### src/rtl/cpu_sequencer.sv
// Phase sequencer for the RISC CPU core: steps the 8-phase instruction cycle and
// decodes opcode/zero into the datapath strobes. Outputs are pure decodes of state.
module cpu_sequencer #(
    parameter int OPC_WIDTH   = 3,
    parameter int PHASE_WIDTH = 3
) (
    input  logic                   clk,
    input  logic                   rst,
    input  logic [OPC_WIDTH-1:0]   opcode,
    input  logic                   zero,
    output logic                   sel,
    output logic                   rd,
    output logic                   wr,
    output logic                   ld_ir,
    output logic                   inc_pc,
    output logic                   ld_pc,
    output logic                   ld_ac,
    output logic                   data_e,
    output logic                   halt,
    output logic [PHASE_WIDTH-1:0] phase
);

    typedef enum logic [PHASE_WIDTH-1:0] {
        INST_ADDR  = PHASE_WIDTH'(0),
        INST_FETCH = PHASE_WIDTH'(1),
        INST_LOAD  = PHASE_WIDTH'(2),
        IDLE       = PHASE_WIDTH'(3),
        OP_ADDR    = PHASE_WIDTH'(4),
        OP_FETCH   = PHASE_WIDTH'(5),
        ALU_OP     = PHASE_WIDTH'(6),
        STORE      = PHASE_WIDTH'(7)
    } phase_t;

    localparam logic [OPC_WIDTH-1:0] OP_HLT = OPC_WIDTH'(0);
    localparam logic [OPC_WIDTH-1:0] OP_SKZ = OPC_WIDTH'(1);
    localparam logic [OPC_WIDTH-1:0] OP_ADD = OPC_WIDTH'(2);
    localparam logic [OPC_WIDTH-1:0] OP_AND = OPC_WIDTH'(3);
    localparam logic [OPC_WIDTH-1:0] OP_XOR = OPC_WIDTH'(4);
    localparam logic [OPC_WIDTH-1:0] OP_LDA = OPC_WIDTH'(5);
    localparam logic [OPC_WIDTH-1:0] OP_STO = OPC_WIDTH'(6);
    localparam logic [OPC_WIDTH-1:0] OP_JMP = OPC_WIDTH'(7);

    phase_t phase_q;
    logic   halted_q;
    logic   alu_op;

    always_ff @(posedge clk) begin
        if (!rst) begin
            phase_q  <= INST_ADDR;
            halted_q <= 1'b0;
        end else if (!halted_q) begin
            // HLT freezes the counter where it is; the phase output is forced to 0 instead.
            if (phase_q == OP_ADDR && opcode == OP_HLT) begin
                halted_q <= 1'b1;
            end else begin
                phase_q <= phase_t'(phase_q + 1'b1);
            end
        end
    end

    assign alu_op = (opcode == OP_ADD) || (opcode == OP_AND) ||
                    (opcode == OP_XOR) || (opcode == OP_LDA);

    // Opcode is only consulted in phases 4-7 so an IR being reloaded cannot leak through.
    always_comb begin
        sel    = 1'b0;
        rd     = 1'b0;
        wr     = 1'b0;
        ld_ir  = 1'b0;
        inc_pc = 1'b0;
        ld_pc  = 1'b0;
        ld_ac  = 1'b0;
        data_e = 1'b0;
        halt   = 1'b0;
        if (halted_q) begin
            halt = 1'b1;
        end else begin
            case (phase_q)
                INST_ADDR: begin
                    sel = 1'b1;
                end
                INST_FETCH: begin
                    sel = 1'b1;
                    rd  = 1'b1;
                end
                INST_LOAD, IDLE: begin
                    sel   = 1'b1;
                    rd    = 1'b1;
                    ld_ir = 1'b1;
                end
                OP_ADDR: begin
                    inc_pc = 1'b1;
                    halt   = (opcode == OP_HLT);
                end
                OP_FETCH: begin
                    rd = alu_op;
                end
                ALU_OP: begin
                    rd     = alu_op;
                    inc_pc = (opcode == OP_SKZ) && zero;
                    ld_pc  = (opcode == OP_JMP);
                    data_e = (opcode == OP_STO);
                end
                STORE: begin
                    rd     = alu_op;
                    ld_ac  = alu_op;
                    ld_pc  = (opcode == OP_JMP);
                    wr     = (opcode == OP_STO);
                    data_e = (opcode == OP_STO);
                end
                default: begin
                    sel = 1'b1;
                end
            endcase
        end
    end

    assign phase = halted_q ? '0 : phase_q;

endmodule

### config.mk
export PLATFORM = asap7
export DESIGN_NAME = cpu_sequencer
export DESIGN_NICKNAME = d
export VERILOG_FILES = /design/src/rtl/cpu_sequencer.sv
export SDC_FILE = /design/constraint.sdc
export NUM_CORES = 1
export LEC_CHECK = 0
export ABC_AREA = 1
export BUFFER_PORTS_ARGS = -buffer_cell BUFx2_ASAP7_75t_R
export CAP_MARGIN = 20
export CORE_UTILIZATION = 35
export CORNER = TC
export DETAILED_ROUTE_END_ITERATION = 8
export PLACE_DENSITY = 0.66
export SYNTH_ARGS = -nofsm -noshare
export SYNTH_HDL_FRONTEND = slang
export SYNTH_SLANG_ARGS = --single-unit
### constraint.sdc
# times in ps, capacitances in fF
create_clock -name clk -period 250 [get_ports clk]
set_clock_uncertainty 20 [all_clocks]
set_input_delay 25 -clock clk [delete_from_list [all_inputs] [get_ports clk]]
set_output_delay 25 -clock clk [all_outputs]
set_load 0.5 [all_outputs]
==> impl_metrics.ini, run 1 <==
[clock_network]
clock-root-buffer = BUFx2
clk_latency_ps = 34
cts_tree = done
numCtsBuffers = 3
cts_max_level = 1
cts_max_path_buffers = 2
cts_sinks = 4
clk_pin_slew_ps = 9

[logic_synthesis]
syn_avg_cell_area_um2 = 0.118
netlist.area_leader.share_pct = 20.2
ys.flop_type = DFFHQNx1
ys_seq_elements = 4
ys_types = 21
yosys_warnings = 1
synth_common_cells = 7 x AND3x1, 7 x INVx1, 7 x NOR2x1
synthTopCellsByArea = DFFHQNx1 20%, AND3x1 11%, NOR2x1 11%
syn-cell-area_um2 = 5.77
async_reset_ff_share_pct = 0
ys_seq_area_share_pct = 20.2
yosysTopAreaCell = DFFHQNx1
synth_cells = 49
synth_fp_nets = 55

[sta]
fin_crit_sh_pct = 96.5
fin_crit_ps = 241
finalSetupViolCount = 0
rsz0062_at_grt = no
drv_slew = 0
worst_pin_slew_ps = 54.9
max_freq_ghz = 4.14
tns_ps = 0
hold_viol = 0
whs_ps = 10.2
relSlewSlack_pct = 82.9

[min_path]
min_path_type = in2reg
holdPathStages = 3

[place]
dp_hpwl_um = 85.9
dp_cells = 94
io_buffer_count = 17
gp_congestion = 0.478

[die]
ios = 18
die_x_um = 6.06
die_height_um = 6.06
dieArea_um2 = 36.7
num_rows = 14
core_um2 = 15.1
start_util_pct = 38.2

[grt]
grt_max_degree = 9
overflow = 0
grt_pass1_wl_um = 175
grt_pass1_vias = 463
grtUsageTotal_pct = 3.83

[power]
ir_worst_vdd_v = 0.00225
p_leak_nw = 7.49
power_density_nw_per_um2 = 7840

[setup_path]
arrival_ps = 196
r2r_end = phase_q[1]$_SDFFE_PN0P_
setup.worst_path.end = inc_pc
regToRegSetupSlack_ps = 69
crit_path_cell_trace = BUFx3 -> NOR2x2 -> INVx1 -> AOI21x1 -> BUFx2
cpPeakStageDelay_ps = 72
cp_max_fo = 6
startpoint_type = register
startpoint = phase_q[2]$_SDFFE_PN0P_
r2r-start = phase_q[0]$_SDFFE_PN0P_
required_ps = 205
critPathKind = reg2out
reg2regPathDepth = 4
cp-end-kind = output pin
cp_slowest_cell = DFFHQNx2

[final_layout]
fillerInstances = 95
diodes = 0
instances_no_fill = 99
syn_to_final_growth_pct = 39.9
drive_gt1_share_pct = 54.9
num-nets-final = 79

[routing]
detail_route.first_pass.iterations = 3
drtAntennaViolNets = 0
first_iter_violations = 4
wl_um = 97
wl_per_cell_um = 0.980
via_per_inst = 4.42
vias = 438
remaining_drc_errors = 0

[run]
cap_violations = 0

[outcome]
outcome = finished, final reports clean
## per-stage QoR
stage | setup slack (ps) | power [mW] | util [%] | area (um2)
after floorplan | 54.8 | 0.0374 | - | 5.77
after global placement | 34.2 | 0.0431 | 50.3 | 7.60
after detailed placement | 35.1 | 0.0431 | 50.3 | 7.60
after CTS | 4.90 | 0.0627 | 52.4 | 7.92
after global routing | 1.62 | 0.0660 | 53.5 | 8.08
final | 8.66 | 0.0633 | 53.5 | 8.08
## flip-flops by register name (all words and copies together) (netlist names)
name	count
halted_q	1
phase_q	3
## layer usage
layer,up-vias,routed length [um],global-route usage [%]
M1,195,-,-
M2,208,38,7.35
M3,25,40,6.67
M4,10,10,2.74
M5,0,9,2.33
M6,0,0,0
M7,-,0,0
## worst min path at each step
stage	to	slack [ps]	start
finish	phase_q[1]$_SDFFE_PN0P_	10	rst
floorplan	phase_q[1]$_SDFFE_PN0P_	8	rst
CTS	phase_q[1]$_SDFFE_PN0P_	10	rst
global route	phase_q[1]$_SDFFE_PN0P_	10	rst
detailed placement	phase_q[1]$_SDFFE_PN0P_	30	rst
global placement	phase_q[1]$_SDFFE_PN0P_	30	rst
## cells in the final DEF (no fill, tap or decap)
cell	Yosys	final
NOR2x2	1	1
BUFx6f	1	1
BUFx2	0	21
DFFHQNx1	4	1
NAND2x1	2	2
INVx1	7	7
AOI211x1	1	1
AND2x4	1	1
AND3x1	7	7
NOR3x1	1	1
OAI21x1	1	1
INVx8	1	1
XNOR2x2	1	1
NAND2x2	1	1
DFFHQNx2	0	3
AO21x1	3	3
BUFx3	1	3
AND2x2	4	4
AOI21x1	2	2
NOR2x1	7	7
NAND3x2	1	1
INVx3	1	1
## critical path: cells and delay by family (launching register included)
family	cells	cell delay (ps)
compound gates	1	12
buf+inv	3	64
flops	1	72
simple gates	1	13
## repair_timing
item,CTS,global route
hold endpoints to repair,2,0
resized for setup,2,1
setup endpoints to repair,2,2
pin swaps,0,0
hold buffers,1,0
setup buffers,0,1
## logic make-up (layout without fill, tap and decap cells)
logic type / count (synthesis) / in the layout / share of synthesized area [%]
compound gates: 7 / 7 / 13.6
xor+xnor: 1 / 1 / 2.78
buf+inv: 12 / 34 / 17.7
flops: 4 / 4 / 20.2
simple gates: 25 / 25 / 45.7
## cell type report
class / instances / area (um2) / area share (%)
clock buffer: 3 / 0.219 / 2.71
tap: 28 / 0.816 / 10.1
sequential: 4 / 1.21 / 15.0
inverter: 9 / 0.525 / 6.50
multi-input combinational: 33 / 3.59 / 44.4
timing repair buffer: 22 / 1.72 / 21.3
## power breakdown
group	internal [mW]	leakage [nW]	total, mW	switching (mW)
Clock	0.0120	0.205	0.0194	0.00735
Combinational	0.0111	6.23	0.0214	0.0103
Sequential	0.0209	1.06	0.0225	0.00165
Note: power is estimated with default switching activity, not from simulation.
==> run 2: changes to the inputs <==
==> constraint.sdc (replaced) <==
# times in ps, capacitances in fF
create_clock -name clk -period 280 [get_ports clk]
set_clock_uncertainty 20 [all_clocks]
set_input_delay 28 -clock clk [delete_from_list [all_inputs] [get_ports clk]]
set_output_delay 28 -clock clk [all_outputs]
set_load 0.5 [all_outputs]
==> impl_metrics.ini, run 2 (synthesized netlist as in run 1, its figures left out) <==
[power]
clockPowerShare_pct = 32.3
power_density_nw_per_um2 = 7130
ir_worst_vdd_v = 0.00144
intPower_mw = 0.0376
p_leak_nw = 6.85
seq_power_share_pct = 38.5
netSwitchingPower_mw = 0.0174
pwr-share-comb_pct = 29.2
p_sw_share_pct = 31.6

[grt]
grt_max_degree = 9
grt_pass1_vias = 444
grtUsageTotal_pct = 3.71
grt_pass1_wl_um = 171
overflow = 0

[clock_network]
holdBufCountCts = 1
cts_max_path_buffers = 2
postCtsSetupBuffers = 0
clk_latency_ps = 35
cts_sinks = 4
cts_tree = done
postCtsResizedCells = 0
clk_pin_slew_ps = 11
numCtsBuffers = 3
cts_max_level = 1
clock-root-buffer = BUFx2

[final_layout]
syn_to_final_growth_pct = 33.6
top_register = phase_q
drive_gt1_share_pct = 48.5
num-nets-final = 76
final_common_cell = BUFx2
diodes = 0
largest_reg_flops = 3
mostFrequentLayoutCells = 21 x BUFx2, 7 x INVx1, 7 x NOR2x1, 7 x AND3x1
fillerInstances = 106
top_regs = phase_q: 3 flops, halted_q: 1 flops
postLayoutCellArea_um2 = 7.71

[setup_path]
crit_path_cell_trace = INVx1 -> AND3x1 -> AND3x1 -> BUFx2
crit_path_frequent_cell = AND3x1
required_ps = 232
r2r-start = phase_q[0]$_SDFFE_PN0P_
cp.depth = 4
cp_slowest_cell = DFFHQNx1
reg2regPathDepth = 4
cpPeakStageDelay_ps = 75
critPathKind = reg2out
startpoint_type = register
cp-end-kind = output pin
arrival_ps = 218
path_delay_family = flip-flops
cp_max_fo = 5
crit_buf_inv = 2
r2r_end = phase_q[2]$_SDFFE_PN0P_
regToRegSetupSlack_ps = 75

[die]
ios = 18
dieArea_um2 = 36.7
die_height_um = 6.06
num_rows = 14
die_x_um = 6.06
core_um2 = 15.1
start_util_pct = 38.2

[min_path]
holdPathStages = 3
min_to = phase_q[1]$_SDFFE_PN0P_
min_path_type = in2reg
min_from = rst

[routing]
drtAntennaViolNets = 0
first_iter_violations = 8
wl_um = 105
remaining_drc_errors = 0
wl_per_cell_um = 1.09
via_per_inst = 4.65
vias = 446
detail_route.first_pass.iterations = 2

[sta]
worst_pin_slew_ps = 91.0
drv_slew = 0
tns_ps = 0
finalSetupViolCount = 0
max_freq_ghz = 3.76
hold_viol = 0
fin_crit_sh_pct = 95.0
rsz0062_at_grt = no
relSlewSlack_pct = 71.6
fin_crit_ps = 266

[place]
io_buffer_count = 17
placed_area_um2 = 7.42
dp_hpwl_um = 86.5
gp_congestion = 0.458

[run]
cap_violations = 0

[outcome]
outcome = finished, final reports clean
run 2: cell types whose count changed in the layout (fill, tap and decap cells not counted):
cell      delta
BUFx6f       -1
DFFHQNx1     +3
DFFHQNx2     -3
BUFx3        -2
run 2: per-stage QoR:
stage	worst slack (ps)	total power, mW	hold WS (ps)	instances	util (%)
floorplan	81.8	0.0334	10.6	49	-
global placement	52.7	0.0374	33.0	92	49.1
detailed placement	53.4	0.0375	33.3	92	49.1
CTS	13.9	0.0551	12.4	96	51.1
global route	7.64	0.0567	13.5	96	51.1
finish	14.1	0.0550	12.4	96	51.1
run 2: worst max-delay path by stage:
stage	startpoint	to	slack [ps]
floorplan	phase_q[1]$_SDFFE_PN0P_	wr	82
global placement	phase_q[1]$_SDFFE_PN0P_	wr	53
detailed placement	phase_q[1]$_SDFFE_PN0P_	wr	53
CTS	phase_q[1]$_SDFFE_PN0P_	wr	14
global route	phase_q[1]$_SDFFE_PN0P_	wr	8
finish	phase_q[1]$_SDFFE_PN0P_	wr	14
run 2: metal layers:
| layer | routed length [um] | part of all wire [%] | GRT usage [%] |
|---|---|---|---|
| M4 | 9 | 8.6 | 0.716 |
| M2 | 42 | 40 | 8.38 |
| M7 | 0 | 0 | 0 |
| M3 | 43 | 41 | 6.12 |
| M5 | 9 | 8.6 | 3.19 |
| M6 | 0 | 0 | 0 |
run 2: worst reg2reg max path, stage delays in order, from the launching register on:
cell	delay (ps)
DFFHQNx1	84
NOR2x1	34
NAND2x2	23
NOR2x1	17
NOR2x1	13
run 2: area by class of cell:
type | instances | area (um2) | area share (%)
clock buffers | 3 | 0.219 | 2.84
inverters | 9 | 0.525 | 6.81
multi-input cells | 33 | 3.59 | 46.5
flip-flops and latches | 4 | 1.17 | 15.1
well taps | 28 | 0.816 | 10.6
repair buffers | 19 | 1.40 | 18.1
run 2: power by group through the flow:
stage	Combinational (mW)	Clock, mW	Sequential [mW]
2_1_floorplan	0.0134	0	0.0200
3_3_place_gp	0.0160	0	0.0214
3_5_place_dp	0.0160	0	0.0215
4_1_cts	0.0163	0.0177	0.0212
5_1_grt	0.0170	0.0184	0.0213
6_report	0.0161	0.0177	0.0212
==> run 3: changes to the inputs <==
--- a/config.mk
+++ b/config.mk
@@ -11,7 +11,9 @@
 export CORE_UTILIZATION = 35
 export CORNER = TC
 export DETAILED_ROUTE_END_ITERATION = 8
+export HOLD_SLACK_MARGIN = 10.0
 export PLACE_DENSITY = 0.66
+export SETUP_SLACK_MARGIN = 20.0
 export SYNTH_ARGS = -nofsm -noshare
 export SYNTH_HDL_FRONTEND = slang
 export SYNTH_SLANG_ARGS = --single-unit
==> impl_metrics.ini, run 3 (synthesized netlist as in run 1, its figures left out) <==
[outcome]
outcome = finished, final reports clean

[setup_path]
cp-end-kind = output pin
cp_max_fo = 3
required_ps = 232
arrival_ps = 200
crit_buf_inv = 2
startpoint_type = register
cp_slowest_cell = DFFHQNx1
cpPeakStageDelay_ps = 72
path_delay_family = flip-flops
crit_path_cell_trace = INVx8 -> AND3x1 -> AND3x1 -> BUFx2
critPathKind = reg2out
crit_path_frequent_cell = AND3x1

[sta]
relSlewSlack_pct = 81.0
finalSetupViolCount = 0
fin_crit_sh_pct = 88.5
rsz0062_at_grt = no
hold_viol = 0
worst_pin_slew_ps = 60.9
fin_crit_ps = 248
tns_ps = 0
drv_slew = 0
max_freq_ghz = 4.03

[final_layout]
regArea_um2 = 1.21
drive_gt1_share_pct = 53.6
multi_input_area_um2 = 3.59
largest_reg_flops = 3
top_regs = phase_q: 3 flops, halted_q: 1 flops
final_common_cell = BUFx2
top_register = phase_q
mostFrequentLayoutCells = 21 x BUFx2, 7 x INVx1, 7 x NOR2x1, 7 x AND3x1, 4 x AND2x2
syn_to_final_growth_pct = 36.9
num-nets-final = 77
fillerInstances = 105
diodes = 0

[die]
die_height_um = 6.06
die_x_um = 6.06
ios = 18
dieArea_um2 = 36.7
num_rows = 14
start_util_pct = 38.2
core_um2 = 15.1

[routing]
wl_um = 105
wl_per_cell_um = 1.08
first_iter_violations = 8
remaining_drc_errors = 0
via_per_inst = 4.60
dr_wl_m4_um = 11
wl_m3_um = 43
detail_route.first_pass.iterations = 2
drtAntennaViolNets = 0
wl_m2_um = 41
vias = 446

[grt]
grtUsageTotal_pct = 3.71
grt_pass1_vias = 450
grt_max_degree = 9
overflow = 0
grt_pass1_wl_um = 171

[clock_network]
cts_max_path_buffers = 2
cts_sinks = 4
numCtsBuffers = 3
clock-root-buffer = BUFx2
clk_latency_ps = 34
clk_pin_slew_ps = 10
cts_tree = done
cts_max_level = 1

[power]
power_density_nw_per_um2 = 7090
p_leak_nw = 7.28
finalPower_mw = 0.0560
ir_worst_vdd_v = 0.00138

[place]
dp_hpwl_um = 86.5
gp_congestion = 0.458
io_buffer_count = 17

[min_path]
min_path_type = in2reg

[run]
cap_violations = 0
[run 3: what timing repair did]
item                       CTS  global route
hold buffers                 1             0
gates resized for setup      2             1
setup endpoints to repair    4             2
setup buffers                1             0
hold endpoints to repair     2             0
[run 3: path summary, 6_finish.rpt]
path	start	end	slack [ps]	cells past startpoint
max reg2reg	phase_q[0]$_SDFFE_PN0P_	phase_q[2]$_SDFFE_PN0P_	88	4
min	rst	phase_q[1]$_SDFFE_PN0P_	12	3
max	phase_q[2]$_SDFFE_PN0P_	wr	32	4
min reg2reg	phase_q[0]$_SDFFE_PN0P_	phase_q[0]$_SDFFE_PN0P_	53	1
[run 3: where the power goes]
group,total (mW),switching (mW),internal (mW)
Combinational,0.0178,0.00852,0.00924
Sequential,0.0207,0.00207,0.0187
Clock,0.0175,0.00674,0.0108
[run 3: final cells by class]
class	count	share of cell area, %
Clock buffer	3	2.77
Inverter	9	6.64
Multi-Input combinational cell	33	45.4
Sequential cell	4	15.3
Tap cell	28	10.3
Timing Repair Buffer	20	19.6
[run 3: stage by stage]
step	utilization [%]	hold WS (ps)	area (um2)	setup WS (ps)	instances
3_5_place_dp	49.1	33.3	7.42	53.4	92
6_report	52.3	12.1	7.90	32.1	97
5_1_grt	52.3	13.1	7.90	24.8	97
3_3_place_gp	49.1	33.0	7.42	52.7	92
4_1_cts	52.2	11.4	7.89	24.5	97
2_1_floorplan	-	10.6	5.77	81.8	49
[run 3: worst min-delay path: cells and delay by family]
family	cells	cell delay [ps]
buf+inv	2	35
simple gates	1	16
[run 3: layer usage]
metal / share of wire, % / GRT usage (%) / vias up
M7: 0 / 0 / -
M6: 0 / 0 / 0
M5: 8.6 / 3.19 / 0
M4: 10 / 0.955 / 12
M3: 41 / 6.12 / 26
M2: 39 / 8.17 / 217
M1: - / - / 191
